This design was run with modified .lib files in place of the original ASAP7 PDK's. Gate delays, capacitances and power were changed (see the excerpt below), so these are not the results of the original ASAP7. The PDK's .lef, .gds and wire RC files are unchanged.

`src/rtl/bottle_pkg.sv`:
```
// Shared types for the pill-bottling controller: FSM state codes and BCD digit helpers.
package bottle_pkg;

  typedef logic [3:0] bcd_t;

  typedef enum logic [2:0] {
    ST_IDLE  = 3'd0,
    ST_SETUP = 3'd1,
    ST_FILL  = 3'd2,
    ST_PAUSE = 3'd3,
    ST_FULL  = 3'd4
  } state_e;

  localparam bcd_t BCD_MAX = 4'd9;

  function automatic bcd_t bcd_clamp(input bcd_t d);
    return (d > BCD_MAX) ? BCD_MAX : d;
  endfunction

  // One decimal digit of a ripple BCD counter: advances only when the lower digits carry.
  function automatic bcd_t bcd_step(input bcd_t d, input logic cin);
    if (!cin) return d;
    return (d >= BCD_MAX) ? 4'd0 : d + 4'd1;
  endfunction

endpackage

```
`src/rtl/bottle_seg7.sv`:
```
// BCD digit to seven-segment glyph, active-high, seg_o = {a,b,c,d,e,f,g}.
module bottle_seg7
  import bottle_pkg::*;
(
  input  bcd_t       digit_i,
  output logic [6:0] seg_o
);

  always_comb begin
    seg_o = 7'b0000000;
    case (digit_i)
      4'd0: seg_o = 7'b1111110;
      4'd1: seg_o = 7'b0110000;
      4'd2: seg_o = 7'b1101101;
      4'd3: seg_o = 7'b1111001;
      4'd4: seg_o = 7'b0110011;
      4'd5: seg_o = 7'b1011011;
      4'd6: seg_o = 7'b1011111;
      4'd7: seg_o = 7'b1110000;
      4'd8: seg_o = 7'b1111111;
      4'd9: seg_o = 7'b1111011;
      default: seg_o = 7'b0000000;
    endcase
  end

endmodule

```
`src/rtl/bottle.sv`:
```
// Pill-bottling controller: fills bottles to a BCD pill target and counts bottles.
// Optional alarm tone on each full bottle is built only when BOTTLE_ALARM_EN is defined.
module bottle
  import bottle_pkg::*;
#(
  parameter int PILL_DIV  = 4,
  parameter int ALARM_CYC = 16
) (
  input  logic CLK_org,
  input  logic rst_n,
  input  logic CLK_Music,
  input  logic isWork,
  input  logic EN_work,
  input  logic EN_set,
  input  logic SET,
  input  logic conti,
  input  logic PrintB,
  input  logic mode_EN,
  input  logic set_high_D, input logic set_high_C, input logic set_high_B, input logic set_high_A,
  input  logic set_low_D,  input logic set_low_C,  input logic set_low_B,  input logic set_low_A,
  output logic light6_D, output logic light6_C, output logic light6_B, output logic light6_A,
  output logic light5_D, output logic light5_C, output logic light5_B, output logic light5_A,
  output logic light4_D, output logic light4_C, output logic light4_B, output logic light4_A,
  output logic light3_D, output logic light3_C, output logic light3_B, output logic light3_A,
  output logic light2_D, output logic light2_C, output logic light2_B, output logic light2_A,
  output logic light1_a, output logic light1_b, output logic light1_c, output logic light1_d,
  output logic light1_e, output logic light1_f, output logic light1_g,
  output logic Speaker
);

  localparam int PW = (PILL_DIV > 1) ? $clog2(PILL_DIV) : 1;
  localparam logic [PW-1:0] PRESC_LAST = PW'(PILL_DIV - 1);

  state_e state_q, state_d;
  bcd_t tgt_hi_q, tgt_lo_q, tgt_hi_d, tgt_lo_d;
  bcd_t pill_hi_q, pill_lo_q, pill_hi_d, pill_lo_d;
  bcd_t bot_h_q, bot_t_q, bot_u_q, bot_h_d, bot_t_d, bot_u_d;
  logic [PW-1:0] presc_q, presc_d;
  logic set_q, conti_q;
  logic set_rise, conti_rise, tick, tgt_nz, full_hit, full_evt;

  bcd_t l6_q, l5_q, l4_q, l3_q, l2_q, disp_hi_d, disp_lo_d;
  logic [6:0] seg_q, seg_d;
  logic speaker_q, speaker_d;

  bcd_t set_high, set_low;
  assign set_high = {set_high_D, set_high_C, set_high_B, set_high_A};
  assign set_low  = {set_low_D, set_low_C, set_low_B, set_low_A};

  always_comb begin
    set_rise   = SET & ~set_q;
    conti_rise = conti & ~conti_q;
    tick       = (state_q == ST_FILL) && (presc_q == PRESC_LAST);
    tgt_nz     = {tgt_hi_q, tgt_lo_q} != 8'h00;
    // A target lowered below the current count cannot be met by equality, so it fires on the next tick.
    full_hit   = (state_q == ST_FILL) &&
                 (({pill_hi_q, pill_lo_q} == {tgt_hi_q, tgt_lo_q}) ||
                  (tick && ({pill_hi_q, pill_lo_q} > {tgt_hi_q, tgt_lo_q})));
  end

  always_comb begin
    state_d   = state_q;
    tgt_hi_d  = tgt_hi_q;
    tgt_lo_d  = tgt_lo_q;
    pill_hi_d = pill_hi_q;
    pill_lo_d = pill_lo_q;
    bot_h_d   = bot_h_q;
    bot_t_d   = bot_t_q;
    bot_u_d   = bot_u_q;
    presc_d   = presc_q;
    full_evt  = 1'b0;

    if (state_q == ST_FILL) presc_d = tick ? '0 : presc_q + 1'b1;

    if (!isWork) begin
      state_d   = ST_IDLE;
      pill_hi_d = '0;
      pill_lo_d = '0;
    end else if (EN_set) begin
      state_d = ST_SETUP;
      if (set_rise) begin
        tgt_hi_d = bcd_clamp(set_high);
        tgt_lo_d = bcd_clamp(set_low);
      end
    end else if (full_hit) begin
      state_d   = ST_FULL;
      full_evt  = 1'b1;
      pill_hi_d = '0;
      pill_lo_d = '0;
      bot_u_d   = bcd_step(bot_u_q, 1'b1);
      bot_t_d   = bcd_step(bot_t_q, bot_u_q == BCD_MAX);
      bot_h_d   = bcd_step(bot_h_q, (bot_u_q == BCD_MAX) && (bot_t_q == BCD_MAX));
    end else begin
      if (tick) begin
        pill_lo_d = bcd_step(pill_lo_q, 1'b1);
        pill_hi_d = bcd_step(pill_hi_q, pill_lo_q == BCD_MAX);
      end
      // A held conti level auto-continues; otherwise a fresh strobe releases FULL.
      if ((state_q == ST_FULL) && !(conti || conti_rise)) state_d = ST_FULL;
      else if (EN_work && tgt_nz)                         state_d = ST_FILL;
      else                                                state_d = ST_PAUSE;
    end
  end

  always_comb begin
    disp_hi_d = PrintB ? tgt_hi_d : pill_hi_d;
    disp_lo_d = PrintB ? tgt_lo_d : pill_lo_d;
  end

  bottle_seg7 u_seg7 (
    .digit_i ({1'b0, state_d}),
    .seg_o   (seg_d)
  );

`ifdef BOTTLE_ALARM_EN
  localparam int AW = (ALARM_CYC > 0) ? $clog2(ALARM_CYC + 1) : 1;
  logic music_s1_q, music_s2_q;
  logic [AW-1:0] alarm_q;

  always_ff @(posedge CLK_org or negedge rst_n) begin
    if (!rst_n) begin
      music_s1_q <= 1'b0;
      music_s2_q <= 1'b0;
      alarm_q    <= '0;
    end else begin
      music_s1_q <= CLK_Music;
      music_s2_q <= music_s1_q;
      if (full_evt)          alarm_q <= AW'(ALARM_CYC);
      else if (alarm_q != 0) alarm_q <= alarm_q - 1'b1;
    end
  end

  assign speaker_d = music_s2_q & mode_EN & (alarm_q != '0);
`else
  logic unused_alarm;
  assign unused_alarm = ^{CLK_Music, mode_EN, full_evt};
  assign speaker_d    = 1'b0;
`endif

  always_ff @(posedge CLK_org or negedge rst_n) begin
    if (!rst_n) begin
      state_q   <= ST_IDLE;
      tgt_hi_q  <= '0;
      tgt_lo_q  <= '0;
      pill_hi_q <= '0;
      pill_lo_q <= '0;
      bot_h_q   <= '0;
      bot_t_q   <= '0;
      bot_u_q   <= '0;
      presc_q   <= '0;
      set_q     <= 1'b0;
      conti_q   <= 1'b0;
      l6_q      <= '0;
      l5_q      <= '0;
      l4_q      <= '0;
      l3_q      <= '0;
      l2_q      <= '0;
      seg_q     <= 7'b1111110;
      speaker_q <= 1'b0;
    end else begin
      state_q   <= state_d;
      tgt_hi_q  <= tgt_hi_d;
      tgt_lo_q  <= tgt_lo_d;
      pill_hi_q <= pill_hi_d;
      pill_lo_q <= pill_lo_d;
      bot_h_q   <= bot_h_d;
      bot_t_q   <= bot_t_d;
      bot_u_q   <= bot_u_d;
      presc_q   <= presc_d;
      set_q     <= SET;
      conti_q   <= conti;
      // Displays are registered from next-state values so they line up with the internal state.
      l6_q      <= bot_h_d;
      l5_q      <= bot_t_d;
      l4_q      <= bot_u_d;
      l3_q      <= disp_hi_d;
      l2_q      <= disp_lo_d;
      seg_q     <= seg_d;
      speaker_q <= speaker_d;
    end
  end

  assign {light6_D, light6_C, light6_B, light6_A} = l6_q;
  assign {light5_D, light5_C, light5_B, light5_A} = l5_q;
  assign {light4_D, light4_C, light4_B, light4_A} = l4_q;
  assign {light3_D, light3_C, light3_B, light3_A} = l3_q;
  assign {light2_D, light2_C, light2_B, light2_A} = l2_q;
  assign {light1_a, light1_b, light1_c, light1_d, light1_e, light1_f, light1_g} = seg_q;
  assign Speaker = speaker_q;

endmodule

```
`config.mk`:
```
export PLATFORM = asap7
export DESIGN_NAME = bottle
export DESIGN_NICKNAME = d
export VERILOG_FILES = /design/src/rtl/bottle_pkg.sv /design/src/rtl/bottle_seg7.sv /design/src/rtl/bottle.sv
export SDC_FILE = /design/constraint.sdc
export NUM_CORES = 1
export LEC_CHECK = 0
export BUFFER_PORTS_ARGS = -buffer_cell BUFx2_ASAP7_75t_R
export CAP_MARGIN = 5
export CORE_MARGIN = 0.5
export CORE_UTILIZATION = 33
export CORNER = WC
export CTS_BUF_LIST = BUFx16f_ASAP7_75t_R
export DETAILED_ROUTE_END_ITERATION = 8
export HOLD_SLACK_MARGIN = 2.0
export PLACE_DENSITY_LB_ADDON = 0.08
export SETUP_SLACK_MARGIN = 15.0
export SLEW_MARGIN = 20
export SYNTH_ARGS = -nofsm -noshare
export SYNTH_HDL_FRONTEND = slang
export SYNTH_HIERARCHICAL = 1
export SYNTH_MINIMUM_KEEP_SIZE = 0
export SYNTH_SLANG_ARGS = --single-unit
export TNS_END_PERCENT = 100
export WC_NLDM_LIB_FILES = /design/modified/asap7sc7p5t_AO_RVT_SS_nldm_211120.lib /design/modified/asap7sc7p5t_INVBUF_RVT_SS_nldm_220122.lib /design/modified/asap7sc7p5t_OA_RVT_SS_nldm_211120.lib /design/modified/asap7sc7p5t_SIMPLE_RVT_SS_nldm_211120.lib /design/modified/asap7sc7p5t_SEQ_RVT_SS_nldm_220123.lib
```
`constraint.sdc`:
```
# times in ps, capacitances in fF
create_clock -name CLK_org -period 727 [get_ports CLK_org]
set_input_delay 0 -clock CLK_org [delete_from_list [all_inputs] [get_ports CLK_org]]
set_output_delay 0 -clock CLK_org [all_outputs]
set_load 0.5 [all_outputs]
```
`asap7_excerpts/config.mk`:
```
# From asap7/config.mk (excerpt)
# The design's config.mk overrides what is set with ?=.
export DONT_USE_CELLS          = *x1p*_ASAP7* *xp*_ASAP7*
export DONT_USE_CELLS          += SDF* ICG*
export IO_PLACER_H             ?= M4
export IO_PLACER_V             ?= M5
export PLACE_DENSITY ?= 0.60
export MIN_ROUTING_LAYER       ?= M2
export MIN_CLK_ROUTING_LAYER   ?= M4
export MAX_ROUTING_LAYER       ?= M7
```
`asap7_excerpts/tech.lef`:
```
# From asap7/lef/asap7_tech_1x_201209.lef (excerpt)
LAYER M2
  TYPE ROUTING ;
  DIRECTION HORIZONTAL ;
  WIDTH 0.018 ;
  PITCH 0.045 0.036 ;
END M2
LAYER M3
  TYPE ROUTING ;
  DIRECTION VERTICAL ;
  PITCH 0.036 ;
  WIDTH 0.018 ;
END M3
LAYER M4
  TYPE ROUTING ;
  DIRECTION HORIZONTAL ;
  PITCH 0.048 ;
  WIDTH 0.024 ;
END M4
LAYER M5
  TYPE ROUTING ;
  DIRECTION VERTICAL ;
  PITCH 0.048 ;
  WIDTH 0.024 ;
END M5
LAYER M6
  TYPE ROUTING ;
  DIRECTION HORIZONTAL ;
  PITCH 0.064 ;
  WIDTH 0.032 ;
END M6
LAYER M7
  TYPE ROUTING ;
  DIRECTION VERTICAL ;
  PITCH 0.064 ;
  WIDTH 0.032 ;
  TYPE ROUTING ;
  DIRECTION VERTICAL ;
END M7
# From asap7/lef/asap7sc7p5t_28_R_1x_220121a.lef (excerpt)
SITE asap7sc7p5t
  CLASS CORE ;
  SIZE 0.054 BY 0.270 ;
END asap7sc7p5t
```
`asap7_excerpts/setRC.tcl`:
```
# From asap7/setRC.tcl (excerpt)
# kohm/um and fF/um, for estimates until the routed wires are extracted.
set_layer_rc -layer M2 -resistance 4.62311E-02 -capacitance 1.84542E-01
set_layer_rc -layer M3 -resistance 3.63251E-02 -capacitance 1.53955E-01
set_layer_rc -layer M4 -resistance 2.03083E-02 -capacitance 1.89434E-01
set_layer_rc -layer M5 -resistance 1.93005E-02 -capacitance 1.71593E-01
set_layer_rc -layer M6 -resistance 1.18619E-02 -capacitance 1.76146E-01
set_layer_rc -layer M7 -resistance 1.25311E-02 -capacitance 1.47030E-01
set_wire_rc -signal -resistance 3.23151E-02 -capacitance 1.73323E-01
set_wire_rc -clock -resistance 5.13971E-02 -capacitance 1.44549E-01
```
`asap7_excerpts/modified/cells.lib`:
```
/* modified .lib: these are not the original PDK's values */
/* Excerpt of the modified library that the flow read. Cells: for some kinds of gate, the type with
   the most instances after synthesis of run 1. Some cells of the worst setup path after layout of
   run 1 are included. Some of that path's arcs have their delay table, with only the index points
   near the path's slews and loads. Of an arc's conditions, only those that set its delay on the
   path are kept. The other tables are samples, cut to their first index points. All files have the
   units and conditions of the first. Other cells, attributes and tables are omitted. */
/* /design/modified/asap7sc7p5t_AO_RVT_SS_nldm_211120.lib (modified) */
library (asap7sc7p5t_AO_RVT_SS_nldm_211120) {
  delay_model : table_lookup;
  capacitive_load_unit (1,ff);
  leakage_power_unit : "1pW";
  time_unit : "1ps";
  voltage_unit : "1V";
  nom_voltage : 0.63;
  lu_table_template (delay_template_7x7_x1) {
    variable_1 : input_net_transition;
    variable_2 : total_output_net_capacitance;
  }
  cell (AO21x1_ASAP7_75t_R) {
    area : 0.08748;
    leakage_power () {
      value : 1595.57;
    }
    pin (Y) {
      direction : output;
      function : "(A1 * A2) + (B)";
      max_capacitance : 46.08;
    }
    pin (A1) {
      direction : input;
      capacitance : 0.725453;
    }
    pin (A2) {
      direction : input;
      capacitance : 0.744835;
    }
    pin (B) {
      direction : input;
      capacitance : 0.746089;
    }
  }
  cell (AO32x2_ASAP7_75t_R) {
    area : 0.13122;
    pin (Y) {
      direction : output;
      function : "(A1 * A2 * A3) + (B1 * B2)";
      max_capacitance : 92.16;
      timing () {
        related_pin : "A1";
        timing_sense : positive_unate;
        timing_type : combinational;
        when : "(A2 * A3 * B1 * !B2)";
        cell_fall (delay_template_7x7_x1) {
          index_1 ("20, 40, 80");
          index_2 ("5.76, 11.52, 23.04");
          values ( \
            "80.094, 98.3767, 131.182", \
            "85.3823, 103.67, 136.487", \
            "95.8943, 114.166, 147.11" \
          );
        }
      }
    }
    pin (A1) {
      direction : input;
      capacitance : 0.66722;
    }
    pin (A2) {
      direction : input;
      capacitance : 0.54046;
    }
    pin (A3) {
      direction : input;
      capacitance : 0.607068;
    }
    pin (B1) {
      direction : input;
      capacitance : 0.587929;
    }
    pin (B2) {
      direction : input;
      capacitance : 0.526367;
    }
  }
}
/* /design/modified/asap7sc7p5t_INVBUF_RVT_SS_nldm_220122.lib (modified) */
library (asap7sc7p5t_INVBUF_RVT_SS_nldm_211120) {
  lu_table_template (delay_template_7x7_x1) {
    variable_1 : input_net_transition;
    variable_2 : total_output_net_capacitance;
  }
  power_lut_template (power_template_7x7_x1) {
    variable_1 : input_transition_time;
    variable_2 : total_output_net_capacitance;
  }
  cell (BUFx2_ASAP7_75t_R) {
    area : 0.0729;
    leakage_power () {
      value : 2149.93;
    }
    pin (Y) {
      direction : output;
      function : "A";
      max_capacitance : 92.16;
      timing () {
        related_pin : "A";
        timing_sense : positive_unate;
        timing_type : combinational;
        cell_rise (delay_template_7x7_x1) {
          index_1 ("5, 10, 20");
          index_2 ("1.44, 2.88, 5.76");
          values ( \
            "18.3053, 22.2786, 29.5241", \
            "19.7281, 23.7192, 30.8901", \
            "22.4228, 26.3778, 33.6299" \
          );
        }
      }
    }
    pin (A) {
      direction : input;
      capacitance : 0.582475;
    }
  }
  cell (INVx1_ASAP7_75t_R) {
    area : 0.04374;
    leakage_power () {
      value : 594.013;
    }
    pin (Y) {
      direction : output;
      function : "!A";
      max_capacitance : 46.08;
      timing () {
        related_pin : "A";
        timing_sense : negative_unate;
        timing_type : combinational;
        cell_rise (delay_template_7x7_x1) {
          index_1 ("40, 80");
          index_2 ("0.72, 1.44, 2.88");
          values ( \
            "26.0163, 34.6058, 47.6085", \
            "34.4816, 46.4419, 64.402" \
          );
        }
      }
      internal_power () {
        related_pin : "A";
        rise_power (power_template_7x7_x1) {
          index_1 ("5, 10, 20");
          index_2 ("0.72, 1.44, 2.88");
          values ( \
            "0.116013, 0.117804, 0.119077", \
            "0.112696, 0.115249, 0.11675", \
            "0.108896, 0.110661, 0.112542" \
          );
        }
      }
    }
    pin (A) {
      direction : input;
      capacitance : 0.625067;
    }
  }
}
/* /design/modified/asap7sc7p5t_OA_RVT_SS_nldm_211120.lib (modified) */
library (asap7sc7p5t_OA_RVT_SS_nldm_211120) {
  lu_table_template (delay_template_7x7_x1) {
    variable_1 : input_net_transition;
    variable_2 : total_output_net_capacitance;
  }
  power_lut_template (power_template_7x7_x1) {
    variable_1 : input_transition_time;
    variable_2 : total_output_net_capacitance;
  }
  cell (OA21x2_ASAP7_75t_R) {
    area : 0.10206;
    leakage_power () {
      value : 2795.16;
    }
    pin (Y) {
      direction : output;
      function : "(A1 * B) + (A2 * B)";
      max_capacitance : 92.16;
      internal_power () {
        related_pin : "B";
        when : "(!A1 * A2)";
        rise_power (power_template_7x7_x1) {
          index_1 ("5, 10");
          index_2 ("1.44, 2.88");
          values ( \
            "0.140407, 0.146575", \
            "0.138443, 0.144393" \
          );
        }
      }
    }
    pin (A1) {
      direction : input;
      capacitance : 0.497615;
    }
    pin (A2) {
      direction : input;
      capacitance : 0.526636;
    }
    pin (B) {
      direction : input;
      capacitance : 0.51566;
    }
  }
  cell (OAI21x1_ASAP7_75t_R) {
    area : 0.11664;
    pin (Y) {
      direction : output;
      function : "(!A1 * !A2) + (!B)";
      max_capacitance : 46.08;
      timing () {
        related_pin : "B";
        timing_sense : negative_unate;
        timing_type : combinational;
        when : "(!A1 * A2)";
        cell_fall (delay_template_7x7_x1) {
          index_1 ("10, 20, 40");
          index_2 ("1.44, 2.88, 5.76, 11.52");
          values ( \
            "21.1436, 29.4966, 45.9836, 78.6078", \
            "25.5082, 33.8023, 50.2776, 83.0678", \
            "33.2758, 42.7934, 59.382, 91.8762" \
          );
        }
      }
    }
    pin (A1) {
      direction : input;
      capacitance : 0.997393;
    }
    pin (A2) {
      direction : input;
      capacitance : 0.848136;
    }
    pin (B) {
      direction : input;
      capacitance : 1.13253;
    }
  }
}
/* /design/modified/asap7sc7p5t_SIMPLE_RVT_SS_nldm_211120.lib (modified) */
library (asap7sc7p5t_SIMPLE_RVT_SS_nldm_211120) {
  lu_table_template (delay_template_7x7_x1) {
    variable_1 : input_net_transition;
    variable_2 : total_output_net_capacitance;
  }
  cell (AND3x1_ASAP7_75t_R) {
    area : 0.08748;
    leakage_power () {
      value : 1010.23;
    }
    pin (Y) {
      direction : output;
      function : "(A * B * C)";
      max_capacitance : 46.08;
    }
    pin (A) {
      direction : input;
      capacitance : 0.641942;
    }
    pin (B) {
      direction : input;
      capacitance : 0.598026;
    }
    pin (C) {
      direction : input;
      capacitance : 0.597101;
    }
  }
  cell (AND4x1_ASAP7_75t_R) {
    area : 0.10206;
    pin (Y) {
      direction : output;
      function : "(A * B * C * D)";
      max_capacitance : 46.08;
      timing () {
        related_pin : "D";
        timing_sense : positive_unate;
        timing_type : combinational;
        cell_rise (delay_template_7x7_x1) {
          index_1 ("20, 40");
          index_2 ("0.72, 1.44");
          values ( \
            "58.9637, 67.2421", \
            "63.2344, 71.4693" \
          );
        }
      }
    }
    pin (A) {
      direction : input;
      capacitance : 0.647081;
    }
    pin (B) {
      direction : input;
      capacitance : 0.597801;
    }
    pin (C) {
      direction : input;
      capacitance : 0.593552;
    }
    pin (D) {
      direction : input;
      capacitance : 0.615983;
    }
  }
  cell (NAND2x1_ASAP7_75t_R) {
    area : 0.08748;
    leakage_power () {
      value : 1295.27;
    }
    pin (Y) {
      direction : output;
      function : "(!A) + (!B)";
      max_capacitance : 46.08;
      timing () {
        related_pin : "A";
        timing_sense : negative_unate;
        timing_type : combinational;
        cell_rise (delay_template_7x7_x1) {
          index_1 ("5, 10, 20");
          index_2 ("0.72, 1.44");
          values ( \
            "13.8885, 18.2924", \
            "15.414, 19.8557", \
            "18.6964, 23.1111" \
          );
        }
      }
    }
    pin (A) {
      direction : input;
      capacitance : 0.934148;
    }
    pin (B) {
      direction : input;
      capacitance : 0.933688;
    }
  }
  cell (NOR2x1_ASAP7_75t_R) {
    area : 0.08748;
    leakage_power () {
      value : 1785.34;
    }
    pin (Y) {
      direction : output;
      function : "(!A * !B)";
      max_capacitance : 46.08;
      timing () {
        related_pin : "A";
        timing_sense : negative_unate;
        timing_type : combinational;
        cell_rise (delay_template_7x7_x1) {
          index_1 ("5, 10");
          index_2 ("0.72, 1.44, 2.88");
          values ( \
            "13.8053, 18.4089, 27.5156", \
            "15.421, 20.0588, 29.2029" \
          );
        }
      }
    }
    pin (A) {
      direction : input;
      capacitance : 1.10944;
    }
    pin (B) {
      direction : input;
      capacitance : 1.12767;
    }
  }
  cell (OR3x1_ASAP7_75t_R) {
    area : 0.08748;
    leakage_power () {
      value : 865.253;
    }
    pin (Y) {
      direction : output;
      function : "(A) + (B) + (C)";
      max_capacitance : 46.08;
      timing () {
        related_pin : "A";
        timing_sense : positive_unate;
        timing_type : combinational;
        cell_rise (delay_template_7x7_x1) {
          index_1 ("40, 80");
          index_2 ("0.72, 1.44");
          values ( \
            "37.3252, 43.4674", \
            "46.3863, 52.6414" \
          );
        }
      }
    }
    pin (A) {
      direction : input;
      capacitance : 0.823768;
    }
    pin (B) {
      direction : input;
      capacitance : 0.766355;
    }
    pin (C) {
      direction : input;
      capacitance : 0.767136;
    }
  }
  cell (TIEHIx1_ASAP7_75t_R) {
    area : 0.04374;
    leakage_power () {
      value : 0.767394;
    }
    pin (H) {
      direction : output;
      function : "1";
    }
  }
  cell (XNOR2x2_ASAP7_75t_R) {
    area : 0.16038;
    leakage_power () {
      value : 2099.17;
    }
    pin (Y) {
      direction : output;
      function : "(A * B) + (!A * !B)";
      max_capacitance : 92.16;
      timing () {
        related_pin : "B";
        timing_sense : negative_unate;
        timing_type : combinational;
        when : "!A";
        cell_rise (delay_template_7x7_x1) {
          index_1 ("40, 80, 160");
          index_2 ("1.44, 2.88");
          values ( \
            "72.8434, 80.1246", \
            "83.6952, 90.9559", \
            "98.287, 105.601" \
          );
        }
      }
    }
    pin (A) {
      direction : input;
      capacitance : 1.17285;
    }
    pin (B) {
      direction : input;
      capacitance : 1.11643;
    }
  }
}
/* /design/modified/asap7sc7p5t_SEQ_RVT_SS_nldm_220123.lib (modified) */
library (asap7sc7p5t_SEQ_RVT_SS_nldm_220123) {
  lu_table_template (delay_template_7x7) {
    variable_1 : input_net_transition;
    variable_2 : total_output_net_capacitance;
  }
  power_lut_template (passive_power_template_7x1) {
    variable_1 : input_transition_time;
  }
  cell (DFFASRHQNx1_ASAP7_75t_R) {
    area : 0.37908;
    leakage_power () {
      value : 3643.99;
    }
    pin (QN) {
      direction : output;
      function : "IQN";
      max_capacitance : 46.08;
      timing () {
        related_pin : "CLK";
        timing_sense : non_unate;
        timing_type : rising_edge;
        cell_fall (delay_template_7x7) {
          index_1 ("10, 20, 40");
          index_2 ("2.88, 5.76, 11.52");
          values ( \
            "89.8875, 107.343, 135.14", \
            "93.0181, 110.481, 138.261", \
            "98.8949, 116.346, 144.156" \
          );
        }
      }
    }
    pin (CLK) {
      direction : input;
      capacitance : 0.512099;
      internal_power () {
        when : "(!D * !RESETN * !SETN * !QN)";
        rise_power (passive_power_template_7x1) {
          index_1 ("5, 10, 20");
          values ( \
            "0.278071, 0.276012, 0.27275" \
          );
        }
      }
    }
    pin (D) {
      direction : input;
      capacitance : 0.622817;
    }
    pin (RESETN) {
      direction : input;
      capacitance : 0.830749;
    }
    pin (SETN) {
      direction : input;
      capacitance : 1.21116;
    }
    ff (IQN,IQNN) {
      clear : "!SETN";
      clocked_on : "CLK";
      next_state : "!D";
      preset : "!RESETN";
    }
  }
}
```
The following results are with the modified .lib, not the original.
# Cells and area after synthesis of run 1, for the excerpt's cell types
[synth_cells_by_type] cell="INVx1" n=61 area_um2=2.668
[synth_cells_by_type] cell="DFFASRHQNx1" n=49 area_um2=18.575
[synth_cells_by_type] cell="AO21x1" n=19 area_um2=1.662
[synth_cells_by_type] cell="OA21x2" n=18 area_um2=1.837
[synth_cells_by_type] cell="OR3x1" n=18 area_um2=1.575
[synth_cells_by_type] cell="AND3x1" n=17 area_um2=1.487
[synth_cells_by_type] cell="BUFx2" n=17 area_um2=1.239
[synth_cells_by_type] cell="OAI21x1" n=13 area_um2=1.516
[synth_cells_by_type] cell="NAND2x1" n=12 area_um2=1.050
[synth_cells_by_type] cell="NOR2x1" n=12 area_um2=1.050
[synth_cells_by_type] cell="XNOR2x2" n=10 area_um2=1.604
[synth_cells_by_type] cell="AND4x1" n=10 area_um2=1.021
[synth_cells_by_type] cell="TIEHIx1" n=1 area_um2=0.044
[synth_cells_by_type] cell="other types (23)" n=77 area_um2=9.171
[synth_cells_by_type] cell="total" n=334 area_um2=44.498

# Cell delays on the worst setup path of the routed design of run 1
# Extracted parasitics: loads include the wires, and delays are computed at the effective capacitance, not at the whole load.
[layout_path_start] kind="reg2reg" launch_clk_at_ps=44.0
[layout_arcs] cell="DFFASRHQNx1" arc="CLK -> QN" edge_in_out="rise -> fall" wire_delay_in_ps=0.0 input_slew_ps=13.5 load_fF=3.47 cell_delay_ps=94.3
[layout_arcs] cell="XNOR2x2" arc="B -> Y" edge_in_out="fall -> rise" wire_delay_in_ps=0.7 input_slew_ps=57.1 load_fF=0.67 cell_delay_ps=73.6
[layout_arcs] cell="AND4x1" arc="D -> Y" edge_in_out="rise -> rise" wire_delay_in_ps=0.0 input_slew_ps=21.6 load_fF=1.21 cell_delay_ps=64.8
[layout_arcs] cell="AND5x1" arc="A -> Y" edge_in_out="rise -> rise" wire_delay_in_ps=0.1 input_slew_ps=37.4 load_fF=0.85 cell_delay_ps=76.2
[layout_arcs] cell="OA21x2" arc="A2 -> Y" edge_in_out="rise -> rise" wire_delay_in_ps=0.1 input_slew_ps=33.8 load_fF=2.28 cell_delay_ps=54.7
[layout_arcs] cell="OAI21x1" arc="B -> Y" edge_in_out="rise -> fall" wire_delay_in_ps=0.2 input_slew_ps=35.6 load_fF=3.28 cell_delay_ps=42.8
[layout_arcs] cell="AO32x2" arc="A1 -> Y" edge_in_out="fall -> fall" wire_delay_in_ps=0.7 input_slew_ps=54.3 load_fF=6.54 cell_delay_ps=91.2
[layout_arcs] cell="INVx1" arc="A -> Y" edge_in_out="fall -> rise" wire_delay_in_ps=1.0 input_slew_ps=55.9 load_fF=2.22 cell_delay_ps=47.3
[layout_arcs] cell="OR3x1" arc="A -> Y" edge_in_out="rise -> rise" wire_delay_in_ps=0.2 input_slew_ps=59.4 load_fF=1.09 cell_delay_ps=44.9
[layout_arcs] cell="OA211x2" arc="C -> Y" edge_in_out="rise -> rise" wire_delay_in_ps=0.1 input_slew_ps=27.0 load_fF=0.67 cell_delay_ps=53.1
[layout_capture] t_arrival_ps=690.1 required_ps=740.6 slack_ps=50.6

The following results are with the modified .lib, not the original.
==> flow_summary.toml, run 1 <==
[status]
status = "finished clean"

[timing]
fmax_mhz = 1480
finalMaxSlewViolations = 0
tightest_slew_ps = 204
setup_viol = 0
finalClockSkew_ps = 3.59
hold_viol_final = 0
setup_tns_ps = 0
fin_crit_sh_pct = 93.0
layout_min_cycle_time_ps = 676
rsz0062_at_grt = "no"
relSlewSlack_pct = 36.2
setup_slack_ps = 50.6

[pwr]
p_int_mw = 0.115
vdd_drop_max_mv = 1.30
pwr-share-seq_pct = 47.6
power.switching_mw = 0.0467
pwr-share-comb_pct = 19.2
p_clk_share_pct = 33.2
p_total_mw = 0.162
power_density_mw_per_mm2 = 3000
switching_share_pct = 28.8
p_leak_nw = 538

[clock_network]
cts_sinks = 49
cts-root-buf = "BUFx16f"
numCtsBuffers = 5
cts_tree = "done"
cts_buffer_depth = 2
cts-htree-levels = 2
clock_latency_ps = 44
clk_pin_slew_worst_paths_ps = 13

[worst_setup_path]
path_buf_inv = 1
slowest_delay_ps = 94
crit_chain = "XNOR2x2, AND4x1, AND5x1, OA21x2, OAI21x1, AO32x2, INVx1, OR3x1, OA211x2"
critPathArrivalTime_ps = 690
cp_data_required_time_ps = 741
cp_top_family = "compound AO/OA/AOI/OAI gates"
cp-start-kind = "flip-flop"
worstPathMaxFanout = 6
crit_path_top_delay_cell = "DFFASRHQNx1"
crit_type = "flip-flop to flip-flop"
end_kind = "flip-flop"

[routing]
routed_via_density = 6.49
wl_um = 911
detail_route.first_pass.iterations = 3
drc_errors = 0
avgRoutedWirePerCell_um = 1.75
drtIter0Drc = 103
num_vias = 3375
ant_nets = 0

[synthesis]
synth_cell_types = 36
ys_seq_area_share_pct = 41.7
synth.avg_cell_area_um2 = 0.133
ys_warn_count = 33
syn_inst = 334
ys_ff_latch = 49
syn-cell-area_um2 = 44.5

[global_routing]
grt-ovfl-total = 0
m2_usage_pct = 16.6
grtUsageTotal_pct = 7.29
busiest_layer = "M2"
grt_first_pass_wirelength_um = 1490
grt_use_m3_pct = 14.5
m4_usage_pct = 2.26
grt_max_degree = 32
grt_pass1_vias = 3161

[final_layout]
final_cells = 520
nNetsFinal = 454
drive_above_1_share_pct = 31.0
area_delta_synth_final_pct = 21.5
n_fill_cell = 716
antenna_cells = 0

[min_path]
hold_class = "input pin to asynchronous set/reset pin"

[place]
dp.final_hpwl_um = 679
dp_cells = 504
port_buffers = 42
dp_slack_ps = 15.5
gp_congestion = 0.534

[floorplan]
die_area_um2 = 159
core_area_um2 = 131
die_y_um = 12.6
rows = 42
die_w_um = 12.6
start_util_pct = 34.0
ios = 46

[job]
cap_violations = 0
-- timing repair --
action	in CTS	in global routing
hold buffers	7	0
setup buffers	0	2
resized for setup	1	0
hold endpoints to repair	19	0
endpoints found under the setup margin	1	1
gates cloned	0	0
-- path summary, 6_finish.rpt --
check | start | endpoint | slack, ps | cells after the start
setup reg to reg | tgt_hi_q[0] | seg_q[3] | 51 | 9
max in group asynchronous | rst_n | seg_q[3] | 561 | 5
setup / recovery | tgt_hi_q[0] | seg_q[3] | 51 | 9
hold / removal | rst_n | seg_q[4] | 3 | 4
hold reg to reg | l5_q[0] | l5_q[0] | 102 | 1
min in group CLK_org | set_high_D | tgt_hi_q[1] | 12 | 3
-- state kept, by name, indices dropped and copies added, names as in the netlist --
name	cells
l4_q	4
l3_q	4
set_q	1
tgt_hi_q	4
l6_q	4
pill_lo_q	4
tgt_lo_q	4
seg_q	7
l5_q	4
l2_q	4
pill_hi_q	4
state_q	3
presc_q	2
-- synth_stat cells --
| library cell | number | area share (%) |
|---|---|---|
| OA221x2 | 1 | 0.52 |
| AND3x1 | 17 | 3.3 |
| AND2x4 | 1 | 0.33 |
| OR4x2 | 1 | 0.26 |
| OR5x1 | 5 | 1.3 |
| BUFx5 | 1 | 0.26 |
| OA211x2 | 10 | 2.6 |
| XNOR2x2 | 10 | 3.6 |
| OAI22x1 | 2 | 0.66 |
| TIELOx1 | 1 | 0.098 |
| BUFx2 | 17 | 2.8 |
| NAND3x1 | 1 | 0.36 |
| AO31x2 | 2 | 1.0 |
| OR2x2 | 6 | 1.2 |
| DFFASRHQNx1 | 49 | 42 |
| OR3x1 | 18 | 3.5 |
| OR2x6 | 1 | 0.39 |
| AO22x1 | 3 | 0.88 |
| AO32x1 | 6 | 1.6 |
| NAND2x1 | 12 | 2.4 |
| AO221x1 | 2 | 0.66 |
| TIEHIx1 | 1 | 0.098 |
| OA21x2 | 18 | 4.1 |
| OA31x2 | 1 | 0.49 |
| OA22x2 | 1 | 0.33 |
| NOR2x1 | 12 | 2.4 |
| AOI21x1 | 9 | 2.4 |
| AND4x1 | 10 | 2.3 |
| OAI21x1 | 13 | 3.4 |
| BUFx3 | 1 | 0.20 |
| AO21x1 | 19 | 3.7 |
| INVx1 | 61 | 6.0 |
| AND5x1 | 8 | 2.1 |
| OR4x1 | 3 | 0.69 |
| AND2x2 | 10 | 2.0 |
| BUFx6f | 1 | 0.33 |
-- layout by cell type (no fill, tap or decap), types with 12 or more instances in the layout --
| cell type | Yosys | layout |
|---|---|---|
| TIEHIx1 | 1 | 49 |
| NAND2x1 | 12 | 12 |
| AO21x1 | 19 | 19 |
| OA21x2 | 18 | 18 |
| DFFASRHQNx1 | 49 | 49 |
| OAI21x1 | 13 | 13 |
| NOR2x1 | 12 | 12 |
| AND3x1 | 17 | 17 |
| INVx1 | 61 | 62 |
| OR3x1 | 18 | 18 |
| BUFx2 | 17 | 65 |
-- cell type report --
type / count / area [µm²] / area share [%]
multi-input cells: 202 / 21.6 / 40.0
flip-flops and latches: 49 / 18.6 / 34.4
inverters: 61 / 2.67 / 4.94
clock inverters: 2 / 0.102 / 0.189
well taps: 84 / 2.45 / 4.53
clock buffers: 5 / 1.60 / 2.97
tie cells: 51 / 2.23 / 4.13
repair buffers: 66 / 4.83 / 8.93
-- power groups by stage --
stage	registers, mW	clock network, mW	logic [mW]
finish	0.0772	0.0539	0.0311
global route	0.0777	0.0578	0.0330
CTS	0.0773	0.0556	0.0313
detailed placement	0.0781	0	0.0308
global placement	0.0782	0	0.0308
floorplan	0.0776	0	0.0239
-- metal layers --
metal	wire [µm]	vias up
M6	0	0
M5	25	0
M7	0	-
M2	380	1933
M3	458	111
M1	-	1297
M4	46	34
-- cell families after synthesis --
| logic type | after synthesis | synth area share [%] |
|---|---|---|
| AOI/OAI and AO/OA | 87 | 22.4 |
| xor gates and xnor gates | 10 | 3.60 |
| buffers and inverters | 81 | 9.57 |
| DFF | 49 | 41.7 |
| other | 2 | 0.197 |
| and+or+nand+nor | 105 | 22.5 |
-- tightest hold or removal path, cell delays in order --
cell,delay (ps)
BUFx2,14
BUFx2,16
BUFx2,16
BUFx2,30
-- stage by stage --
| stage | hold WS [ps] | area [µm²] | utilization (%) |
|---|---|---|---|
| 2_1_floorplan | -36.4 | 46.7 | - |
| 3_3_place_gp | 7.17 | 51.7 | 39.4 |
| 3_5_place_dp | 7.43 | 51.7 | 39.4 |
| 4_1_cts | 3.13 | 53.9 | 41.1 |
| 5_1_grt | 5.61 | 54.0 | 41.2 |
| 6_report | 2.58 | 54.0 | 41.2 |
Note: power is estimated with default switching activity, not from simulation.
==> run 2: changes to the inputs <==
--- a/config.mk
+++ b/config.mk
@@ -8,7 +8,7 @@
 export BUFFER_PORTS_ARGS = -buffer_cell BUFx2_ASAP7_75t_R
 export CAP_MARGIN = 5
 export CORE_MARGIN = 0.5
-export CORE_UTILIZATION = 33
+export CORE_UTILIZATION = 40
 export CORNER = WC
 export CTS_BUF_LIST = BUFx16f_ASAP7_75t_R
 export DETAILED_ROUTE_END_ITERATION = 8
==> constraint.sdc (replaced) <==
# times in ps, capacitances in fF
create_clock -name CLK_org -period 870 [get_ports CLK_org]
set_input_delay 0 -clock CLK_org [delete_from_list [all_inputs] [get_ports CLK_org]]
set_output_delay 0 -clock CLK_org [all_outputs]
set_load 0.5 [all_outputs]
The following results are with the modified .lib, not the original.
==> run 2 against run 1 <==
Effect of this change:
- first-iteration DRC count down 21%
- cell count decreased by 3.8%
- fmax down 12%
- register-to-register slack better by 55 ps
- combinational power down 21%
- via count down 2.8%
- hold slack gained 8.6 ps
- critical endpoint unchanged
- largest power group unchanged
==> flow_summary.toml, run 2 (same netlist as run 1, synthesis figures left out) <==
[status]
status = "finished clean"

[final_layout]
drive_above_1_share_pct = 28.8
regMostFlops = "seg_q"
stdcell_area_um2 = 52.9
largest_reg_flops = 7
antenna_cells = 0
final_cell_mix = "62 x INVx1, 54 x BUFx2, 49 x DFFASRHQNx1, 49 x TIEHIx1, 19 x AO21x1"
n_fill_cell = 604
nNetsFinal = 442
multiInputGateArea_um2 = 21.6
area_delta_synth_final_pct = 18.9
final_common_cell = "INVx1"
register_area_um2 = 18.6

[worst_setup_path]
crit_chain = "INVx1, OA21x2, OA221x2, OA211x2, OAI21x1, AO32x1, INVx1, OR3x1, OA211x2"
crit_type = "flip-flop to flip-flop"
cp-start-kind = "flip-flop"
end_kind = "flip-flop"
reg2reg_slack_ps = 105
ff2ff_path_depth = 9
cp_data_required_time_ps = 903
worstPathMaxFanout = 7
slowest_delay_ps = 107
crit_path_top_delay_cell = "DFFASRHQNx1"
critPathArrivalTime_ps = 798

[pwr]
p_clk_share_pct = 33.4
vdd_drop_max_mv = 1.06
power.switching_mw = 0.0386
p_total_mw = 0.135
pwr-share-seq_pct = 48.3
pwr-share-comb_pct = 18.3
p_leak_nw = 515
p_int_mw = 0.0958
power_density_mw_per_mm2 = 2550
switching_share_pct = 28.6

[timing]
setup_viol = 0
hold_viol_final = 0
relSlewSlack_pct = 34.3
fmax_mhz = 1310
finalClockSkew_ps = 3.81
setup_tns_ps = 0
layout_min_cycle_time_ps = 765
rsz0062_at_grt = "no"
tightest_slew_ps = 210
finalMaxSlewViolations = 0
fin_crit_sh_pct = 87.9

[floorplan]
die_y_um = 11.5
ios = 46
die_area_um2 = 133
start_util_pct = 41.4
rows = 38
core_area_um2 = 107
die_w_um = 11.5

[routing]
detail_route.first_pass.iterations = 3
route.layer.m2.wl_um = 346
routed_via_density = 6.56
wl_m3_um = 427
ant_nets = 0
drtIter0Drc = 81
avgRoutedWirePerCell_um = 1.69
dr_wl_m4_um = 47
wl_um = 844
drc_errors = 0
num_vias = 3280

[place]
port_buffers = 42
dpl_cell_area_um2 = 50.6
gp_congestion = 0.551
dp.final_hpwl_um = 621

[clock_network]
ctsResizeCount = 0
cts_tree = "done"
numCtsBuffers = 5
cts-root-buf = "BUFx16f"
clk_pin_slew_worst_paths_ps = 14
clock_latency_ps = 44
cts-htree-levels = 2
cts_sinks = 49
cts_buffer_depth = 2

[global_routing]
grt_pass1_vias = 2996
grtUsageTotal_pct = 7.92
grt_first_pass_wirelength_um = 1390
grt-ovfl-total = 0
grt_max_degree = 33

[min_path]
hold_class = "input pin to flip-flop"
hold_depth = 3

[job]
cap_violations = 0
==> run 2: cell types whose count changed in the layout (fill, tap and decap cells not counted), sizes merged <==
cell,previous run,this run
BUF,71,59
==> run 2: stage by stage <==
stage                     setup WS, ps  utilization, %  std cells  hold slack, ps
after floorplan                    123               -        383           -36.4
after global placement             119            47.1        485            7.25
after detailed placement           116            47.1        485            7.50
after CTS                          114            49.2        500            10.8
after global routing              84.8            49.2        500            12.6
final                              105            49.2        500            11.1
==> run 2: power by group through the flow <==
stage	Sequential, mW	Clock [mW]	Combinational, mW
3_5_place_dp	0.0659	0	0.0244
6_report	0.0652	0.0450	0.0247
3_3_place_gp	0.0659	0	0.0243
4_1_cts	0.0653	0.0460	0.0248
2_1_floorplan	0.0649	0	0.0200
5_1_grt	0.0656	0.0479	0.0261
==> run 2: worst paths after layout <==
kind,endpoint,start
min in group asynchronous,seg_q[1],rst_n
worst max register to register,seg_q[3],pill_lo_q[0]
worst max-delay path,seg_q[3],pill_lo_q[0]
max in group asynchronous,seg_q[2],rst_n
worst min-delay path,tgt_hi_q[2],set_high_D
worst min register to register,l5_q[0],l5_q[0]
==> run 2: repair_timing <==
action / CTS / global route
hold endpoints to repair: 18 / 0
endpoints found under the setup margin: 0 / 0
setup buffers: 0 / 0
hold buffers: 8 / 0
==> run 2: metal layers <==
metal / GRT usage, % / vias up / share of wire, %
M4: 2.05 / 37 / 5.6
M6: 0 / 0 / 0
M3: 15.8 / 141 / 51
M5: 2.21 / 0 / 2.7
M7: 0 / - / 0
M1: - / 1273 / -
M2: 18.7 / 1829 / 41
==> run 2: layout make-up <==
class	count	share of cell area [%]
multi-input combinational	202	40.8
sequential	49	35.1
timing repair buffer	54	7.44
inverter	61	5.04
tie	51	4.22
tap	76	4.19
clock buffer	5	3.03
clock inverter	2	0.193
==> run 2: critical path, delay by kind of cell (launching register included) <==
family                 cells  cell delay (ps)
DFF                        1              107
AOI/OAI and AO/OA          6              433
and+or+nand+nor            1               72
buffers and inverters      2              139
